This run uses the IHP SG13G2 PDK with a modified .lib file. The gates' delay, capacitance and power values were changed, so the results differ from those of the original IHP SG13G2. The other PDK files (.lef, .gds, wire RC) are unchanged.

## src/rtl/imm_ext_pipe_pkg.sv

```systemverilog
// Shared extension-op codes for the immediate-extension stage.
// Ops 4..7 are reserved and flagged as illegal by the core.
package imm_ext_pipe_pkg;

    localparam int EXT_OP_W = 3;

    typedef enum logic [EXT_OP_W-1:0] {
        EXT_ZERO    = 3'd0,
        EXT_SIGNED  = 3'd1,
        EXT_HIGHPOS = 3'd2,
        EXT_BRANCH  = 3'd3
    } ext_op_e;

endpackage

```

## src/rtl/imm_ext_core.sv

```systemverilog
// Combinational immediate extender: zero/sign extend, lui placement, branch offset.
// Requires DATA_W >= IMM_W+2 so the branch shift keeps the whole immediate.
module imm_ext_core
    import imm_ext_pipe_pkg::*;
#(
    parameter int IMM_W  = 16,
    parameter int DATA_W = 32
) (
    input  logic [IMM_W-1:0]    imm,
    input  logic [EXT_OP_W-1:0] op,
    output logic [DATA_W-1:0]   imm32,
    output logic                err
);

    logic [DATA_W-1:0] sext;

    assign sext = {{(DATA_W-IMM_W){imm[IMM_W-1]}}, imm};

    always_comb begin
        imm32 = '0;
        err   = 1'b0;
        case (op)
            EXT_ZERO:    imm32 = {{(DATA_W-IMM_W){1'b0}}, imm};
            EXT_SIGNED:  imm32 = sext;
            EXT_HIGHPOS: imm32 = {imm, {(DATA_W-IMM_W){1'b0}}};
            EXT_BRANCH:  imm32 = sext << 2;
            default:     err   = 1'b1;
        endcase
    end

endmodule

```

## src/rtl/imm_ext_pipe.sv

```systemverilog
// Pipelined immediate-extension stage: output register plus one skid entry,
// valid/ready on both sides, synchronous flush and reset.
module imm_ext_pipe
    import imm_ext_pipe_pkg::*;
#(
    parameter int IMM_W  = 16,
    parameter int DATA_W = 32,
    parameter int TAG_W  = 5
) (
    input  logic                clk,
    input  logic                rst,
    input  logic                flush,
    input  logic                in_valid,
    output logic                in_ready,
    input  logic [IMM_W-1:0]    in_imm,
    input  logic [EXT_OP_W-1:0] in_op,
    input  logic [TAG_W-1:0]    in_tag,
    output logic                out_valid,
    input  logic                out_ready,
    output logic [DATA_W-1:0]   out_imm,
    output logic [TAG_W-1:0]    out_tag,
    output logic                out_err
);

    logic [DATA_W-1:0] ext_imm;
    logic              ext_err;

    logic              or_valid;
    logic [DATA_W-1:0] or_imm;
    logic [TAG_W-1:0]  or_tag;
    logic              or_err;

    logic              sk_valid;
    logic [DATA_W-1:0] sk_imm;
    logic [TAG_W-1:0]  sk_tag;
    logic              sk_err;

    logic accept;
    logic or_free;

    imm_ext_core #(
        .IMM_W  (IMM_W),
        .DATA_W (DATA_W)
    ) u_core (
        .imm   (in_imm),
        .op    (in_op),
        .imm32 (ext_imm),
        .err   (ext_err)
    );

    // in_ready depends only on registered skid state, never on out_ready.
    assign in_ready = !sk_valid && !rst;
    assign accept   = in_valid && in_ready;
    assign or_free  = !or_valid || out_ready;

    always_ff @(posedge clk) begin
        if (rst) begin
            or_valid <= 1'b0;
            or_imm   <= '0;
            or_tag   <= '0;
            or_err   <= 1'b0;
            sk_valid <= 1'b0;
            sk_imm   <= '0;
            sk_tag   <= '0;
            sk_err   <= 1'b0;
        end else if (flush) begin
            or_valid <= 1'b0;
            sk_valid <= 1'b0;
        end else if (or_free) begin
            // Skid entry is older than anything upstream, so it refills OR first.
            if (sk_valid) begin
                or_valid <= 1'b1;
                or_imm   <= sk_imm;
                or_tag   <= sk_tag;
                or_err   <= sk_err;
                sk_valid <= 1'b0;
            end else if (accept) begin
                or_valid <= 1'b1;
                or_imm   <= ext_imm;
                or_tag   <= in_tag;
                or_err   <= ext_err;
            end else begin
                or_valid <= 1'b0;
            end
        end else if (accept) begin
            sk_valid <= 1'b1;
            sk_imm   <= ext_imm;
            sk_tag   <= in_tag;
            sk_err   <= ext_err;
        end
    end

    assign out_valid = or_valid;
    assign out_imm   = or_imm;
    assign out_tag   = or_tag;
    assign out_err   = or_err;

endmodule
```

## config.mk

```make
export PLATFORM = ihp-sg13g2
export DESIGN_NAME = imm_ext_pipe
export DESIGN_NICKNAME = d
export VERILOG_FILES = /design/src/rtl/imm_ext_pipe_pkg.sv /design/src/rtl/imm_ext_core.sv /design/src/rtl/imm_ext_pipe.sv
export SDC_FILE = /design/constraint.sdc
export NUM_CORES = 1
export LEC_CHECK = 0
export ABC_AREA = 0
export BUFFER_PORTS_ARGS = -buffer_cell sg13g2_buf_4
export CORE_MARGIN = 20
export CORE_UTILIZATION = 60
export DETAILED_ROUTE_END_ITERATION = 10
export LIB_FILES = /design/modified/sg13g2_stdcell_typ_1p20V_25C.lib
export PLACE_DENSITY = 0.88
export SETUP_SLACK_MARGIN = 0.1
export SLEW_MARGIN = 30
export SYNTH_ARGS = -nofsm -noshare
export SYNTH_HDL_FRONTEND = slang
export SYNTH_SLANG_ARGS = --single-unit
```

## constraint.sdc

```tcl
create_clock -name clk -period 2.7 [get_ports clk]
set_input_delay 0.27 -clock clk [delete_from_list [all_inputs] [get_ports clk]]
set_output_delay 0.27 -clock clk [all_outputs]
set_load 0.02 [all_outputs]
```

## ihp-sg13g2_excerpts/config.mk

```make
# Excerpt of ihp-sg13g2/config.mk
# A value set with ?= is a default, which the design's own settings replace.
export DONT_USE_CELLS += \
sg13g2_lgcp_1 \
sg13g2_sighold \
sg13g2_slgcp_1 \
sg13g2_dfrbp_2
export IO_PLACER_V ?= Metal2
export IO_PLACER_H ?= Metal3
export MIN_ROUTING_LAYER    ?= Metal2
export MAX_ROUTING_LAYER    ?= Metal5
```

## ihp-sg13g2_excerpts/tech.lef

```lef
# Excerpt of ihp-sg13g2/lef/sg13g2_tech.lef
LAYER Metal2
  TYPE ROUTING ;
  DIRECTION VERTICAL ;
  PITCH 0.48 ;
  WIDTH 0.20 ;
END Metal2
LAYER Metal3
  TYPE ROUTING ;
  DIRECTION HORIZONTAL ;
  PITCH 0.42 ;
  WIDTH 0.20 ;
END Metal3
LAYER Metal4
  TYPE ROUTING ;
  DIRECTION VERTICAL ;
  PITCH 0.48 ;
  WIDTH 0.20 ;
END Metal4
LAYER Metal5
  TYPE ROUTING ;
  DIRECTION HORIZONTAL ;
  PITCH 0.42 ;
  WIDTH 0.20 ;
END Metal5
# Excerpt of ihp-sg13g2/lef/sg13g2_stdcell.lef
SITE CoreSite
  CLASS CORE ;
  SIZE 0.48 BY 3.78 ;
END CoreSite
```

## ihp-sg13g2_excerpts/setRC.tcl

```tcl
# Excerpt of ihp-sg13g2/setRC.tcl
# Resistance in kohm and capacitance in pF, per um of wire. Final timing uses extracted values instead.
set_layer_rc -layer Metal2 -resistance 2.53519E-03 -capacitance 1.69121E-04
set_layer_rc -layer Metal3 -resistance 1.54329E-03 -capacitance 1.82832E-04
set_layer_rc -layer Metal4 -resistance 6.31424E-04 -capacitance 1.66454E-04
set_layer_rc -layer Metal5 -resistance 6.84051E-04 -capacitance 8.57431E-05
set_wire_rc -signal -resistance 2.07259E-03 -capacitance 1.73072E-04
set_wire_rc -clock -resistance 2.48603E-03 -capacitance 1.44812E-04
```

## ihp-sg13g2_excerpts/modified/cells.lib

```liberty
/* Modified .lib (not the original IHP SG13G2 values) */
/* An excerpt, not the whole library; the values are the modified ones that the flow read. Cells:
   for some kinds of gate, the type with the most instances after synthesis (run 1). It also covers
   part of the worst setup path after synthesis (run 1). Some of that path's arcs have their delay
   table, with only the index points near the path's slews and loads. The other tables are samples,
   cut to their first index points. Other cells, attributes and tables are omitted. */
/* /design/modified/sg13g2_stdcell_typ_1p20V_25C.lib (modified) */
library (sg13g2_stdcell_typ_1p20V_25C) {
  delay_model : table_lookup;
  capacitive_load_unit (1,pf);
  leakage_power_unit : "1pW";
  time_unit : "1ns";
  voltage_unit : "1V";
  nom_voltage : 1.2;
  power_lut_template (POWER_7x7ds1) {
    variable_1 : input_transition_time;
    variable_2 : total_output_net_capacitance;
  }
  lu_table_template (TIMING_DELAY_7x7ds1) {
    variable_1 : input_net_transition;
    variable_2 : total_output_net_capacitance;
  }
  power_lut_template (passive_POWER_7x1ds1) {
    variable_1 : input_transition_time;
  }
  cell (sg13g2_a21oi_1) {
    area : 9.072;
    cell_leakage_power : 330.839;
    pin (Y) {
      direction : "output";
      function : "!((A1*A2)+B1)";
      max_capacitance : 0.3;
      timing () {
        related_pin : "A1";
        timing_sense : negative_unate;
        timing_type : combinational;
        cell_rise (TIMING_DELAY_7x7ds1) {
          index_1 ("0.0186, 0.0966");
          index_2 ("0.001, 0.0234");
          values ( \
            "0.0375282, 0.142962", \
            "0.0581182, 0.16893" \
          );
        }
      }
      internal_power () {
        related_pin : "B1";
        rise_power (POWER_7x7ds1) {
          index_1 ("0.0186, 0.0966, 0.174");
          index_2 ("0.001, 0.0234");
          values ( \
            "0.00180792, 0.00216864", \
            "0.00176, 0.00196801", \
            "0.00188415, 0.00190629" \
          );
        }
      }
    }
    pin (A1) {
      direction : "input";
      capacitance : 0.00343587;
      rise_capacitance : 0.00340395;
      fall_capacitance : 0.00346779;
    }
    pin (A2) {
      direction : "input";
      capacitance : 0.00347642;
      rise_capacitance : 0.00352923;
      fall_capacitance : 0.0034236;
    }
    pin (B1) {
      direction : "input";
      capacitance : 0.00328125;
      rise_capacitance : 0.00336163;
      fall_capacitance : 0.00320088;
    }
  }
  cell (sg13g2_and2_1) {
    area : 9.072;
    cell_leakage_power : 294.485;
    pin (X) {
      direction : "output";
      function : "(A*B)";
      max_capacitance : 0.3;
      timing () {
        related_pin : "A";
        timing_sense : positive_unate;
        timing_type : combinational;
        cell_rise (TIMING_DELAY_7x7ds1) {
          index_1 ("0.0186, 0.0966");
          index_2 ("0.001, 0.0234");
          values ( \
            "0.0616567, 0.125626", \
            "0.0915931, 0.156468" \
          );
        }
      }
    }
    pin (A) {
      direction : "input";
      capacitance : 0.00205947;
      rise_capacitance : 0.00206094;
      fall_capacitance : 0.002058;
    }
    pin (B) {
      direction : "input";
      capacitance : 0.00205426;
      rise_capacitance : 0.0020975;
      fall_capacitance : 0.00201102;
    }
  }
  cell (sg13g2_buf_2) {
    area : 9.072;
    cell_leakage_power : 297.734;
    pin (X) {
      direction : "output";
      function : "A";
      max_capacitance : 0.6;
    }
    pin (A) {
      direction : "input";
      capacitance : 0.0031693;
      rise_capacitance : 0.00322223;
      fall_capacitance : 0.00311638;
    }
  }
  cell (sg13g2_buf_4) {
    area : 14.5152;
    pin (X) {
      direction : "output";
      function : "A";
      max_capacitance : 1.2;
      timing () {
        related_pin : "A";
        timing_sense : positive_unate;
        timing_type : combinational;
        cell_fall (TIMING_DELAY_7x7ds1) {
          index_1 ("0.0186, 0.0966");
          index_2 ("0.001, 0.0936");
          values ( \
            "0.0724357, 0.146909", \
            "0.11582, 0.191464" \
          );
        }
      }
    }
    pin (A) {
      direction : "input";
      capacitance : 0.0044796;
      rise_capacitance : 0.00466963;
      fall_capacitance : 0.00428958;
    }
  }
  cell (sg13g2_dfrbpq_1) {
    area : 48.9888;
    cell_leakage_power : 1163.98;
    pin (Q) {
      direction : "output";
      function : "IQ";
      max_capacitance : 0.3;
      timing () {
        related_pin : "CLK";
        timing_sense : non_unate;
        timing_type : rising_edge;
        cell_rise (TIMING_DELAY_7x7ds1) {
          index_1 ("0.0186, 0.0966, 0.174");
          index_2 ("0.001, 0.0234");
          values ( \
            "0.131302, 0.186107", \
            "0.162862, 0.21815", \
            "0.184424, 0.23961" \
          );
        }
      }
    }
    pin (CLK) {
      direction : "input";
      capacitance : 0.00335131;
      rise_capacitance : 0.00359291;
      fall_capacitance : 0.00306944;
      internal_power () {
        rise_power (passive_POWER_7x1ds1) {
          index_1 ("0.0186, 0.0966");
          values ( \
            "0.00983165, 0.00948784" \
          );
        }
      }
    }
    pin (D) {
      direction : "input";
      capacitance : 0.00171774;
      rise_capacitance : 0.00170553;
      fall_capacitance : 0.00172996;
    }
    pin (RESET_B) {
      direction : "input";
      capacitance : 0.00615486;
      rise_capacitance : 0.00616687;
      fall_capacitance : 0.00614484;
    }
    ff (IQ,IQN) {
      clear : "RESET_B'";
      clocked_on : "CLK";
      next_state : "D";
    }
  }
  cell (sg13g2_inv_1) {
    area : 5.4432;
    cell_leakage_power : 153.098;
    pin (Y) {
      direction : "output";
      function : "!(A)";
      max_capacitance : 0.3;
      timing () {
        related_pin : "A";
        timing_sense : negative_unate;
        timing_type : combinational;
        cell_rise (TIMING_DELAY_7x7ds1) {
          index_1 ("0.0186, 0.0966, 0.174");
          index_2 ("0.001, 0.0234");
          values ( \
            "0.0201534, 0.083199", \
            "0.0390367, 0.124831", \
            "0.0484701, 0.157809" \
          );
        }
      }
    }
    pin (A) {
      direction : "input";
      capacitance : 0.00335492;
      rise_capacitance : 0.00341546;
      fall_capacitance : 0.00329438;
    }
  }
  cell (sg13g2_mux2_1) {
    area : 18.144;
    cell_leakage_power : 465.581;
    pin (X) {
      direction : "output";
      function : "(!S*A0)+(S*A1)";
      max_capacitance : 0.3;
      timing () {
        related_pin : "A0";
        timing_sense : positive_unate;
        timing_type : combinational;
        cell_rise (TIMING_DELAY_7x7ds1) {
          index_1 ("0.0186, 0.0966");
          index_2 ("0.001, 0.0234");
          values ( \
            "0.113533, 0.215019", \
            "0.164568, 0.266532" \
          );
        }
      }
    }
    pin (A0) {
      direction : "input";
      capacitance : 0.00236347;
      rise_capacitance : 0.00239956;
      fall_capacitance : 0.00232737;
    }
    pin (A1) {
      direction : "input";
      capacitance : 0.00245192;
      rise_capacitance : 0.00248787;
      fall_capacitance : 0.00241597;
    }
    pin (S) {
      direction : "input";
      capacitance : 0.00429276;
      rise_capacitance : 0.0043321;
      fall_capacitance : 0.00425343;
    }
  }
  cell (sg13g2_nand2_1) {
    area : 7.2576;
    cell_leakage_power : 177.928;
    pin (Y) {
      direction : "output";
      function : "!(A*B)";
      max_capacitance : 0.3;
      timing () {
        related_pin : "A";
        timing_sense : negative_unate;
        timing_type : combinational;
        cell_rise (TIMING_DELAY_7x7ds1) {
          index_1 ("0.0186, 0.0966, 0.174");
          index_2 ("0.001, 0.0234");
          values ( \
            "0.0204462, 0.0781743", \
            "0.039335, 0.116562", \
            "0.0487614, 0.146977" \
          );
        }
      }
    }
    pin (A) {
      direction : "input";
      capacitance : 0.00346312;
      rise_capacitance : 0.00351317;
      fall_capacitance : 0.00341306;
    }
    pin (B) {
      direction : "input";
      capacitance : 0.00357374;
      rise_capacitance : 0.00371524;
      fall_capacitance : 0.00343224;
    }
  }
  cell (sg13g2_nor2_1) {
    area : 7.2576;
    cell_leakage_power : 139.311;
    pin (Y) {
      direction : "output";
      function : "!(A+B)";
      max_capacitance : 0.3;
      timing () {
        related_pin : "A";
        timing_sense : negative_unate;
        timing_type : combinational;
        cell_rise (TIMING_DELAY_7x7ds1) {
          index_1 ("0.0186, 0.0966");
          index_2 ("0.001, 0.0234, 0.039");
          values ( \
            "0.0503375, 0.2075, 0.315235", \
            "0.0787327, 0.244848, 0.352945" \
          );
        }
      }
    }
    pin (A) {
      direction : "input";
      capacitance : 0.00319271;
      rise_capacitance : 0.00316279;
      fall_capacitance : 0.00322264;
    }
    pin (B) {
      direction : "input";
      capacitance : 0.00306501;
      rise_capacitance : 0.00314241;
      fall_capacitance : 0.00298761;
    }
  }
  cell (sg13g2_o21ai_1) {
    area : 9.072;
    cell_leakage_power : 350.793;
    pin (Y) {
      direction : "output";
      function : "!((A1+A2)*B1)";
      max_capacitance : 0.3;
      timing () {
        related_pin : "A1";
        timing_sense : negative_unate;
        timing_type : combinational;
        cell_rise (TIMING_DELAY_7x7ds1) {
          index_1 ("0.0186, 0.0966, 0.174");
          index_2 ("0.001, 0.0234, 0.039");
          values ( \
            "0.0828835, 0.277297, 0.41042", \
            "0.118232, 0.31748, 0.450953", \
            "0.141216, 0.351869, 0.485831" \
          );
        }
      }
      internal_power () {
        related_pin : "B1";
        rise_power (POWER_7x7ds1) {
          index_1 ("0.0186, 0.0966");
          index_2 ("0.001, 0.0234, 0.039");
          values ( \
            "0.00162257, 0.00211461, 0.00210731", \
            "0.00147563, 0.00188848, 0.00192582" \
          );
        }
      }
    }
    pin (A1) {
      direction : "input";
      capacitance : 0.00367499;
      rise_capacitance : 0.00377596;
      fall_capacitance : 0.00357402;
    }
    pin (A2) {
      direction : "input";
      capacitance : 0.00364125;
      rise_capacitance : 0.00384502;
      fall_capacitance : 0.00343749;
    }
    pin (B1) {
      direction : "input";
      capacitance : 0.0034985;
      rise_capacitance : 0.00359659;
      fall_capacitance : 0.00340041;
    }
  }
  cell (sg13g2_or2_1) {
    area : 9.072;
    pin (X) {
      direction : "output";
      function : "(A+B)";
      max_capacitance : 0.3;
      timing () {
        related_pin : "A";
        timing_sense : positive_unate;
        timing_type : combinational;
        cell_fall (TIMING_DELAY_7x7ds1) {
          index_1 ("0.0186, 0.0966");
          index_2 ("0.001, 0.0234");
          values ( \
            "0.12611, 0.214031", \
            "0.16604, 0.255079" \
          );
        }
      }
    }
    pin (A) {
      direction : "input";
      capacitance : 0.0029625;
      rise_capacitance : 0.00295116;
      fall_capacitance : 0.00297383;
    }
    pin (B) {
      direction : "input";
      capacitance : 0.00275654;
      rise_capacitance : 0.00281875;
      fall_capacitance : 0.00269432;
    }
  }
  cell (sg13g2_or3_1) {
    area : 12.7008;
    pin (X) {
      direction : "output";
      function : "(A+B+C)";
      max_capacitance : 0.3;
      timing () {
        related_pin : "B";
        timing_sense : positive_unate;
        timing_type : combinational;
        cell_fall (TIMING_DELAY_7x7ds1) {
          index_1 ("0.0186, 0.0966, 0.174");
          index_2 ("0.001, 0.0234, 0.039");
          values ( \
            "0.174226, 0.276208, 0.327669", \
            "0.21253, 0.314877, 0.366893", \
            "0.24095, 0.345448, 0.397807" \
          );
        }
      }
    }
    pin (A) {
      direction : "input";
      capacitance : 0.00311308;
      rise_capacitance : 0.00312577;
      fall_capacitance : 0.00310039;
    }
    pin (B) {
      direction : "input";
      capacitance : 0.00303316;
      rise_capacitance : 0.00307726;
      fall_capacitance : 0.00298906;
    }
    pin (C) {
      direction : "input";
      capacitance : 0.0028837;
      rise_capacitance : 0.00299927;
      fall_capacitance : 0.00276814;
    }
  }
  cell (sg13g2_or4_1) {
    area : 14.5152;
    cell_leakage_power : 317.719;
    pin (X) {
      direction : "output";
      function : "(A+B+C+D)";
      max_capacitance : 0.3;
      timing () {
        related_pin : "C";
        timing_sense : positive_unate;
        timing_type : combinational;
        cell_fall (TIMING_DELAY_7x7ds1) {
          index_1 ("0.0186, 0.0966, 0.174");
          index_2 ("0.001, 0.0234");
          values ( \
            "0.226084, 0.343913", \
            "0.260936, 0.379634", \
            "0.289994, 0.409854" \
          );
        }
      }
    }
    pin (A) {
      direction : "input";
      capacitance : 0.00310542;
      rise_capacitance : 0.00312122;
      fall_capacitance : 0.00308962;
    }
    pin (B) {
      direction : "input";
      capacitance : 0.00299658;
      rise_capacitance : 0.0030387;
      fall_capacitance : 0.00295447;
    }
    pin (C) {
      direction : "input";
      capacitance : 0.00295727;
      rise_capacitance : 0.00301844;
      fall_capacitance : 0.0028961;
    }
    pin (D) {
      direction : "input";
      capacitance : 0.00285875;
      rise_capacitance : 0.00298388;
      fall_capacitance : 0.00273361;
    }
  }
  cell (sg13g2_tiehi) {
    area : 7.2576;
    cell_leakage_power : 165.488;
    pin (L_HI) {
      direction : "output";
      function : "1";
    }
  }
}
```

# results with the modified .lib
# Word-level counts from Yosys, hierarchy flattened
# Cells that the tools add are included.
# word_totals
regBits	78
inputBits	29
out_inout_bits	40
# classes
muxes	10
n_eq_ne	3
reduce_logical	13
bitwise_logic	2
# op_table
op	count
$pmux W32 S4	1
$mux W32	2
$mux W5	2
$eq A3 B2 Y1 const B	2
$reduce_and A3 Y1	2
$mux W1	5
$reduce_or A4 Y1	1
$eq A3 B1 Y1 const B	1
$logic_not A1 Y1	3
$logic_not A3 Y1	1
$reduce_or A3 Y1	1
$logic_and A1 B1 Y1	2
$not A1 Y1	2
$reduce_bool A2 Y1	1
$reduce_or A2 Y1	1
$logic_or A1 B1 Y1	1

# Longest topological paths before layout
# Gate-level depths: netlist (run 1).
# logic_depth
depth_word	5
ltp_mapped	8
ltp_nobuf	4

# Hierarchy
# Synthesis (run 1) repeated with hierarchy kept, for this count alone.
# unflattened
hier_cells	472
hier_area_um2	8126.2
# modules_own_cells
mod	area_per_inst_um2	cells_per_inst	seq_area_each_um2	instances
imm_ext_pipe	7408.2	391	3821.1	1
imm_ext_core	718.0	81	0.0	1

# Least setup slack after synthesis (run 1)
# OpenSTA, ideal clock, no wires.
# synth_timing
path_kind	input to register
start	input port rst
end	register sk_imm[31]
arrival_ns	1.061
required_time_ns	2.595
path_slack_ns	1.534
cell_stages	5
path_buffers	1
setup_time_ns	0.105
cell_sequence	or2_1 > or3_1 > buf_4 > or4_1 > a21oi_1
# synth_between
elab_chain_len	4
# synth_lines
element	line	text
from (decl)	imm_ext_pipe.sv:11	input logic rst,
$logic_not A1 Y1	imm_ext_pipe.sv:52	assign in_ready = !sk_valid && !rst;
$logic_and A1 B1 Y1	imm_ext_pipe.sv:52	
$logic_and A1 B1 Y1	imm_ext_pipe.sv:53	assign accept = in_valid && in_ready;
$reduce_and A3 Y1 (no source line)	-	
to (signal assigned)	imm_ext_pipe.sv:87	sk_imm <= ext_imm;
to (decl)	imm_ext_pipe.sv:34	logic [DATA_W-1:0] sk_imm;
# Parallel ways exist; a longest one is shown, timed or not.
# A chain may end at the register's enable or synchronous reset.

# Worst setup path after layout (run 1)
# layout_timing
start	register sk_valid
end	register sk_imm[17]
# layout_between
elab_chain_len	4
# layout_lines
element	line	text
from (decl)	imm_ext_pipe.sv:33	logic sk_valid;
from (signal assigned)	imm_ext_pipe.sv:62	sk_valid <= 1'b0;
from (signal assigned)	imm_ext_pipe.sv:68	sk_valid <= 1'b0;
from (signal assigned)	imm_ext_pipe.sv:76	sk_valid <= 1'b0;
$logic_not A1 Y1	imm_ext_pipe.sv:52	
$logic_and A1 B1 Y1	imm_ext_pipe.sv:52	
$logic_and A1 B1 Y1	imm_ext_pipe.sv:53	
$reduce_and A3 Y1 (no source line)	-	
# Every way passes these cells.

# The excerpt's cells in the synthesized netlist (run 1)
# synth_cell_usage
cell	count	area_um2
a21oi_1	94	852.8
dfrbpq_1	78	3821.1
nand2_1	51	370.1
o21ai_1	47	426.4
and2_1	40	362.9
mux2_1	18	326.6
buf_2	16	145.2
nor2_1	16	116.1
inv_1	12	65.3
buf_4	9	130.6
or4_1	1	14.5
or3_1	1	12.7
or2_1	1	9.1
tiehi	1	7.3
other types (15)	91	948.6
all cells	476	7609.3

# Worst setup path after synthesis (run 1), arc by arc
# OpenSTA, ideal clock, no wires.
# synth_path_start
path_kind	input to register
port_arrival_ns	0.2700
# synth_path_arcs
cell	pins	edges	input_slew_ns	load_pF	arc_delay_ns
or2_1	A to X	fall to fall	0.0000	0.0154	0.1730
or3_1	B to X	fall to fall	0.0863	0.0043	0.2225
buf_4	A to X	fall to fall	0.0522	0.0122	0.1002
or4_1	C to X	fall to fall	0.0298	0.0035	0.2441
a21oi_1	A1 to Y	fall to rise	0.0593	0.0017	0.0517
# synth_path_end
arrival_ns	1.0615
required_time_ns	2.5953
path_slack_ns	1.5338

# results with the modified .lib
==> flow_metrics.env, run 1 <==
export IMPL_synth_top_area_frac=0.502
export IMPL_crit_top_cell="buf_1"
export IMPL_dr_first_iter_drc_count=225
export IMPL_place_gp_congestion=0.557
export IMPL_dpl_hpwl_um=12200
export IMPL_fp_dieH_um=153
export IMPL_antenna_cells=0
export IMPL_rsz0062_at_grt="false"
export IMPL_post_route_period_util=0.651
export IMPL_cp_slowest_cell="buf_1"
export IMPL_place_inst=631
export IMPL_vias=3757
export IMPL_vias_per_cell=5.74
export IMPL_syn_inst=476
export IMPL_grt_pass1_wl_um=24700
export IMPL_final_hold_viol_count=0
export IMPL_ant_nets=0
export IMPL_htree_levels=4
export IMPL_nNetsFinal=684
export IMPL_port_buffers=68
export IMPL_slew_viol_final=0
export IMPL_critPathCaptureType="flip-flop"
export IMPL_finClkSkew_ns=0.00425
export IMPL_path_cells="buf_1 -> nand2b_1 -> nor3_2 -> buf_1 -> buf_1 -> nand2_1 -> a21oi_1"
export IMPL_cts_root_buf="buf_4"
export IMPL_hp_class="in -> reg"
export IMPL_status="complete, but fails checks"
export IMPL_cts_sinks=78
export IMPL_final_common_cell="a21oi_1"
export IMPL_setup_ws_ns=0.942
export IMPL_clk_latency_ns=0.43
export IMPL_yosysSeqAreaShare=0.502
export IMPL_grt_ovfl_total=0
export IMPL_grt_max_degree=17
export IMPL_cts_tree="done"
export IMPL_power_total_mw=2.50
export IMPL_firstDrtPassIters=4
export IMPL_drt_total_wl_um=15400
export IMPL_die_w_um=153
export IMPL_clock_path_buffers=2
export IMPL_violations="fanout limit"
export IMPL_drc=0
export IMPL_max_slew_margin=0.828
export IMPL_final_cell_mix="a21oi_1 (94), dfrbpq_1 (78), tiehi (78)"
export IMPL_grt_pass1_vias=3792
export IMPL_p_leak_nw=571
export IMPL_ir_drop_v=0.00457
export IMPL_yosys_area_top_type="dfrbpq_1"
export IMPL_yosysWarnings=1
export IMPL_grtUsagemetal3=0.138
export IMPL_drv_fanout=1
export IMPL_avgSynthCellArea_um2=16.0
export IMPL_grt_total_usage=0.0921
export IMPL_nWellTaps=0
export IMPL_synth_area_top_cells="dfrbpq_1 (50%), a21oi_1 (11%), o21ai_1 (5.6%), nand2_1 (4.9%), and2_1 (4.8%)"
export IMPL_cap_violations=0
export IMPL_rows=29
export IMPL_path_max_fanout=8
export IMPL_fin_crit_ns=1.76
export IMPL_floorplan_initialDensity=0.618
export IMPL_start_kind="flip-flop"
export IMPL_layout_area_overhead_vs_synth_pct=25.2
export IMPL_clkTransAtPathRegs_ns=0.04
export IMPL_fmax_ghz=0.569
export IMPL_dp_worst_setup_slack_ns=0.901
export IMPL_tightest_slew_ns=0.430
export IMPL_globalRoute_busiestLayer="Metal2"
export IMPL_io_pins=69
export IMPL_wl_per_cell_um=23.6
export IMPL_crit_required_ns=3.03
export IMPL_synth_area_mm2=0.00761
export IMPL_postCtsSetupRepairBufs=0
export IMPL_fin_cells=655
export IMPL_die_area_mm2=0.0233
export IMPL_crit_arrival_ns=2.09
export IMPL_dpl_cell_area_mm2=0.00904
export IMPL_cts_buffers=17
export IMPL_fin_util=0.774
export IMPL_synth_distinct_cells=29
export IMPL_whs_ns=0.0361
export IMPL_setup_viol=0
export IMPL_stdcell_area_mm2=0.00952
export IMPL_drive_gt1_frac=0.154
export IMPL_synth_seq_cells=78
export IMPL_grt_metal4_usage=0
export IMPL_fin_tns_setup_ns=0
export IMPL_slowest_delay_ns=0.34
export IMPL_path_class="reg -> reg"
export IMPL_grtUsagemetal2=0.244
export IMPL_antenna_found_initial=0
export IMPL_fp_coreArea_mm2=0.0123
export IMPL_power_density_mw_per_mm2=263
[power by group]
part,switching [mW],internal (mW),total (mW)
clock network,0.343,0.496,0.840
registers,0.0124,1.42,1.43
logic,0.128,0.100,0.229
[area by class of cell]
class / count / area [µm²]
clock buffers: 17 / 392
tie cells: 78 / 566
flip-flops and latches: 78 / 3820
clock inverters: 2 / 10.9
fillers: 545 / 2790
repair buffers: 127 / 1460
multi-input cells: 340 / 3190
inverters: 13 / 76.2
[kinds of logic (layout without fill, tap and decap cells)]
logic type,Yosys count,in the layout,share of synthesized area
AO/OA/AOI/OAI,150,150,0.181
AND/OR/NAND/NOR,172,172,0.195
buffers and inverters,57,159,0.0773
multiplexers,18,18,0.0429
other,1,78,0.000954
flip-flops,78,78,0.502
[layer usage]
metal	wire length (µm)	part of all wire
Metal2	8240	0.53
Metal3	6610	0.43
Metal4	584	0.038
Metal5	0	0
[path summary, 6_finish.rpt]
path,start,to,slack [ns],depth (start not counted)
setup / recovery,sk_valid,sk_imm[17],0.94,7
hold / removal,in_imm[1],sk_imm[1],0.04,3
setup reg to reg,sk_valid,sk_imm[17],0.94,7
hold reg to reg,sk_tag[3],sk_tag[3],0.25,2
[registers in the layout (all words and copies together) (netlist names)]
register and cells:
sk_tag 5, out_tag 5, out_imm 32, out_valid 1, sk_imm 32, sk_valid 1, out_err 1, sk_err 1
[critical path, delay by kind of cell (launching register included)]
kind | cells | cell delay, ns
buf+inv | 3 | 0.86
simple gates | 3 | 0.56
flops | 1 | 0.17
compound gates | 1 | 0.06
[cells in the mapped netlist, drive strengths merged]
library cell and number:
nor2b 3, and2 40, nand2b 25, inv 13, nand3b 1, nor3 7, a22oi 8, tiehi 1
nor2 17, or3 1, or2 1, mux2 18, nor4 1, a221oi 1, nand3 14, nand2 61
o21ai 47, or4 1, dfrbpq 78, a21oi 94, buf 44
[timing repair]
item / in CTS / in global routing
resized for setup: 0 / 0
hold buffers: 1 / 4
endpoints found under the hold margin: 1 / 4
setup endpoints to repair: 0 / 0
Note: power is estimated with default switching activity, not from simulation.
==> run 2: changes to the inputs <==
--- a/config.mk
+++ b/config.mk
@@ -8,10 +8,10 @@
 export ABC_AREA = 0
 export BUFFER_PORTS_ARGS = -buffer_cell sg13g2_buf_4
 export CORE_MARGIN = 20
-export CORE_UTILIZATION = 60
+export CORE_UTILIZATION = 52
 export DETAILED_ROUTE_END_ITERATION = 10
 export LIB_FILES = /design/modified/sg13g2_stdcell_typ_1p20V_25C.lib
-export PLACE_DENSITY = 0.88
+export PLACE_DENSITY = 0.81
 export SETUP_SLACK_MARGIN = 0.1
 export SLEW_MARGIN = 30
 export SYNTH_ARGS = -nofsm -noshare
==> constraint.sdc (replaced) <==
create_clock -name clk -period 1.5 [get_ports clk]
set_input_delay 0.15 -clock clk [delete_from_list [all_inputs] [get_ports clk]]
set_output_delay 0.15 -clock clk [all_outputs]
set_load 0.02 [all_outputs]
# results with the modified .lib
==> run 2 against run 1 <==
Against the previous run: the run still ends with fanout limit unresolved; largest power group unchanged; register-to-register slack got worse by 0.75 ns; count of clock-buffer cells in the layout did not move; sequential share of layout area fell by 0.81 points; die area rose by 11%; critical path type unchanged.
==> flow_metrics.env, run 2 (synthesis results as in run 1) <==
export IMPL_status="complete, but fails checks"
export IMPL_violations="fanout limit"
export IMPL_fin_tns_setup_ns=0
export IMPL_fp_coreArea_mm2=0.0141
export IMPL_drive_gt1_frac=0.159
export IMPL_slowest_delay_ns=0.43
export IMPL_grt_total_usage=0.0809
export IMPL_cts_sinks=78
export IMPL_crit_arrival_ns=1.63
export IMPL_reg2regPathDepth=5
export IMPL_layout_area_overhead_vs_synth_pct=27.7
export IMPL_power_total_mw=4.51
export IMPL_htree_levels=4
export IMPL_intPower_mw=3.64
export IMPL_reg2reg_to="out_valid"
export IMPL_final_cell_mix="a21oi_1 (94), dfrbpq_1 (78), tiehi (78)"
export IMPL_place_gp_congestion=0.524
export IMPL_wl_per_cell_um=22.7
export IMPL_crit_required_ns=1.83
export IMPL_critPathCaptureType="flip-flop"
export IMPL_setup_viol=0
export IMPL_pwr_share_clk=0.333
export IMPL_min_delay_start="out_ready"
export IMPL_antenna_found_initial=0
export IMPL_crit_top_cell="buf_1"
export IMPL_hp_class="in -> reg"
export IMPL_rrSetupSlack_ns=0.19
export IMPL_fmax_ghz=0.766
export IMPL_die_area_mm2=0.0259
export IMPL_cap_violations=0
export IMPL_max_slew_margin=0.845
export IMPL_dpl_hpwl_um=12000
export IMPL_drc=0
export IMPL_fp_dieH_um=161
export IMPL_dr_first_iter_drc_count=196
export IMPL_cts_buffers=17
export IMPL_seq_power_share=0.572
export IMPL_wl_metal4_um=583
export IMPL_wl_metal2_um=7840
export IMPL_clock_path_buffers=2
export IMPL_io_pins=69
export IMPL_grt_pass1_vias=3803
export IMPL_drv_fanout=1
export IMPL_path_cells="buf_1 -> buf_1 -> nor2_1 -> a21oi_1 -> dlygate4sd3_1"
export IMPL_holdPathEnd="sk_valid"
export IMPL_ant_nets=0
export IMPL_final_common_cell="a21oi_1"
export IMPL_hold_depth=3
export IMPL_postCtsSetupRepairBufs=0
export IMPL_rsz0062_at_grt="false"
export IMPL_p_sw_uw=862
export IMPL_floorplan_initialDensity=0.539
export IMPL_rows=31
export IMPL_cp_slowest_cell="dlygate4sd3_1"
export IMPL_slew_viol_final=0
export IMPL_place_inst=641
export IMPL_die_w_um=161
export IMPL_post_route_period_util=0.871
export IMPL_nNetsFinal=700
export IMPL_wl_metal3_um=6770
export IMPL_path_class="reg -> reg"
export IMPL_cts_tree="done"
export IMPL_p_sw_frac=0.191
export IMPL_nWellTaps=0
export IMPL_finClkSkew_ns=0.00351
export IMPL_vias=3724
export IMPL_tightest_slew_ns=0.388
export IMPL_clk_latency_ns=0.42
export IMPL_cts_root_buf="buf_4"
export IMPL_grt_pass1_wl_um=24200
export IMPL_fin_crit_ns=1.31
export IMPL_start_kind="flip-flop"
export IMPL_fin_cells=671
export IMPL_whs_ns=0.0177
export IMPL_grt_max_degree=17
export IMPL_cp_top_family="buffers and inverters"
export IMPL_ir_drop_v=0.00587
export IMPL_power_density_mw_per_mm2=464
export IMPL_fin_util=0.688
export IMPL_vias_per_cell=5.55
export IMPL_p_leak_nw=873
export IMPL_r2r_start="sk_valid"
export IMPL_drt_total_wl_um=15200
export IMPL_port_buffers=68
export IMPL_combPwrFrac=0.095
export IMPL_final_hold_viol_count=0
export IMPL_antenna_cells=0
export IMPL_path_max_fanout=8
export IMPL_firstDrtPassIters=4
export IMPL_grt_ovfl_total=0
export IMPL_crit_buf_inv=3
export IMPL_clkTransAtPathRegs_ns=0.04
export IMPL_post_cts_resized=0
run 2: changes by cell type in the layout (fill, tap and decap cells not counted), sizes merged:
cell         before  now
buf             139  149
dlygate4sd3       5   11
run 2: metrics by stage:
step,setup WS [ns],cell area (µm²)
6_report,0.194,9720
5_1_grt,0.117,9720
2_1_floorplan,0.454,8170
4_1_cts,0.190,9700
3_3_place_gp,0.217,9140
3_5_place_dp,0.166,9140
run 2: worst max-delay path by stage:
stage / end / slack, ns / start / cells past startpoint
4_1_cts: out_valid / 0.19 / sk_valid / 5
5_1_grt: out_valid / 0.12 / sk_valid / 5
3_3_place_gp: sk_imm[10] / 0.22 / rst / 6
6_report: out_valid / 0.19 / sk_valid / 5
2_1_floorplan: sk_imm[31] / 0.45 / rst / 5
3_5_place_dp: sk_imm[8] / 0.17 / rst / 6
run 2: tightest hold or removal path, cell delays in order:
cell	delay, ns
buf_4	0.08
nand2b_1	0.10
nor3_1	0.08
run 2: final cells by class:
type                            instances  area (µm²)
Clock buffer                           17         392
Clock inverter                          2        10.9
Fill cell                             672        4400
Inverter                               13        76.2
Multi-Input combinational cell        340        3190
Sequential cell                        78        3820
Tie cell                               78         566
Timing Repair Buffer                  143        1660
run 2: power groups by stage:
stage / Clock [mW] / Sequential (mW) / Combinational, mW
after floorplan: 0 / 2.63 / 0.207
after global placement: 0 / 2.61 / 0.396
after detailed placement: 0 / 2.61 / 0.402
after CTS: 1.53 / 2.58 / 0.422
after global routing: 1.60 / 2.58 / 0.465
final: 1.50 / 2.58 / 0.426
run 2: metal layers:
| layer | up-vias | global-route usage | share of wire |
|---|---|---|---|
| Metal5 | - | 0 | 0.0024 |
| Metal4 | 3 | 0.000175 | 0.038 |
| Metal3 | 112 | 0.127 | 0.44 |
| Metal2 | 1628 | 0.206 | 0.52 |
| Metal1 | 1981 | - | - |
run 2: repair_timing:
action                                  in CTS  in global routing
hold buffers                                10                  1
endpoints found under the setup margin       0                  0
endpoints found under the hold margin       13                  1
==> run 3: changes to the inputs <==
--- a/config.mk
+++ b/config.mk
@@ -12,6 +12,7 @@
 export DETAILED_ROUTE_END_ITERATION = 10
 export LIB_FILES = /design/modified/sg13g2_stdcell_typ_1p20V_25C.lib
 export PLACE_DENSITY = 0.81
+export RECOVER_POWER = 50
 export SETUP_SLACK_MARGIN = 0.1
 export SLEW_MARGIN = 30
 export SYNTH_ARGS = -nofsm -noshare
# results with the modified .lib
==> run 3 against run 2 <==
Against the previous run: the flow still finishes with violations (fanout limit); critical endpoint is now out_imm[29]; via count hardly changed; non-clock buffer count stayed put; routed wire length hardly changed; first-iteration DRC count is 1.5% lower; sequential share of layout area is 1.3 points higher; setup slack worse by 0.029 ns; worst hold slack worse by 0.012 ns; critical path depth is 3 higher; combinational power is 8.7% lower.
==> flow_metrics.env, run 3 (synthesis results as in run 1) <==
export IMPL_globalRoute_busiestLayer="Metal2"
export IMPL_dp_worst_setup_slack_ns=0.166
export IMPL_layout_area_overhead_vs_synth_pct=23.6
export IMPL_tightest_slew_ns=0.386
export IMPL_wl_per_cell_um=22.7
export IMPL_crit_arrival_ns=1.66
export IMPL_max_slew_margin=0.846
export IMPL_cts_root_buf="buf_4"
export IMPL_regArea_mm2=0.00382
export IMPL_crit_required_ns=1.82
export IMPL_start_kind="input pin"
export IMPL_rows=31
export IMPL_postCtsSetupRepairBufs=0
export IMPL_status="complete, but fails checks"
export IMPL_nWellTaps=0
export IMPL_rrSetupSlack_ns=0.19
export IMPL_violations="fanout limit"
export IMPL_final_cell_mix="buf_1 (99), a21oi_1 (94), dfrbpq_1 (78), tiehi (78), nand2_1 (52)"
export IMPL_fillers=702
export IMPL_grt_total_usage=0.0809
export IMPL_min_delay_start="out_ready"
export IMPL_clkTransAtPathRegs_ns=0.04
export IMPL_cap_violations=0
export IMPL_multi_input_area_mm2=0.00318
export IMPL_post_route_period_util=0.890
export IMPL_reg2reg_to="out_valid"
export IMPL_ant_nets=0
export IMPL_power_density_mw_per_mm2=475
export IMPL_slew_viol_final=0
export IMPL_p_leak_nw=908
export IMPL_die_area_mm2=0.0259
export IMPL_fp_coreArea_mm2=0.0141
export IMPL_dr_first_iter_drc_count=193
export IMPL_io_pins=69
export IMPL_drt_total_wl_um=15200
export IMPL_holdPathEnd="sk_valid"
export IMPL_r2r_start="sk_valid"
export IMPL_fp_dieH_um=161
export IMPL_port_buffers=68
export IMPL_dpl_hpwl_um=12000
export IMPL_floorplan_initialDensity=0.539
export IMPL_fin_cells=671
export IMPL_setup_viol=0
export IMPL_fin_tns_setup_ns=0
export IMPL_power_total_mw=4.46
export IMPL_fin_crit_ns=1.33
export IMPL_grt_metal4_usage=0.000175
export IMPL_ir_drop_v=0.00643
export IMPL_firstDrtPassIters=4
export IMPL_critPathCaptureType="flip-flop"
export IMPL_grt_ovfl_total=0
export IMPL_die_w_um=161
export IMPL_place_inst=641
export IMPL_htree_levels=4
export IMPL_hold_depth=3
export IMPL_path_class="in -> reg"
export IMPL_fmax_ghz=0.749
export IMPL_stdcell_area_mm2=0.00941
export IMPL_grt_pass1_wl_um=24200
export IMPL_setup_ws_ns=0.165
export IMPL_final_common_cell="buf_1"
export IMPL_drv_fanout=1
export IMPL_clk_latency_ns=0.42
export IMPL_grtUsagemetal2=0.206
export IMPL_cts_tree="done"
export IMPL_finClkSkew_ns=0.00424
export IMPL_cts_buffers=17
export IMPL_dpl_cell_area_mm2=0.00914
export IMPL_grtUsagemetal3=0.127
export IMPL_antenna_cells=0
export IMPL_grt_max_degree=17
export IMPL_drive_gt1_frac=0.0924
export IMPL_cts_sinks=78
export IMPL_vias_per_cell=5.55
export IMPL_drc=0
export IMPL_final_hold_viol_count=0
export IMPL_reg2regPathDepth=5
export IMPL_place_gp_congestion=0.524
export IMPL_nNetsFinal=700
export IMPL_hp_class="in -> reg"
export IMPL_path_max_fanout=8
export IMPL_vias=3722
export IMPL_clock_path_buffers=2
export IMPL_antenna_found_initial=0
export IMPL_grt_pass1_vias=3803
export IMPL_rsz0062_at_grt="false"
-- run 3: worst max path at each step --
stage	start	end	slack (ns)	depth (start not counted)
global route	in_valid	out_imm[29]	0.08	8
global placement	rst	sk_imm[10]	0.22	6
finish	in_valid	out_imm[29]	0.17	8
CTS	sk_valid	out_valid	0.19	5
detailed placement	rst	sk_imm[8]	0.17	6
floorplan	rst	sk_imm[31]	0.45	5
-- run 3: timing repair --
item,in CTS,in global routing
hold buffers,10,1
endpoints found under the hold margin,13,1
gates resized for setup,0,0
-- run 3: cell type report --
class,count,area share
clock buffer,17,0.0417
clock inverter,2,0.00116
inverter,13,0.00810
multi-input combinational,340,0.338
sequential,78,0.406
tie,78,0.0602
timing repair buffer,143,0.144
-- run 3: routing by layer --
layer | share of wire | wire, µm
Metal2 | 0.51 | 7810
Metal3 | 0.45 | 6800
Metal4 | 0.039 | 591
Metal5 | 0.00079 | 12
-- run 3: power by group --
group / total, mW / internal, mW / switching, mW
combinational: 0.389 / 0.159 / 0.230
clock: 1.50 / 0.891 / 0.609
sequential: 2.57 / 2.56 / 0.0182
total: 4.46 / 3.61 / 0.857
-- run 3: critical path: stages --
cell and delay [ns]:
dlygate4sd3_1 0.41, buf_4 0.13, nand2b_1 0.05, a221oi_1 0.16
buf_1 0.27, buf_1 0.26, buf_1 0.16, a21oi_1 0.06
-- run 3: metrics by stage --
step	utilization	hold WS (ns)
2_1_floorplan	-	0.232
3_3_place_gp	0.647	0.239
3_5_place_dp	0.647	0.244
4_1_cts	0.687	0.00304
5_1_grt	0.666	-0.0120
6_report	0.666	0.00534
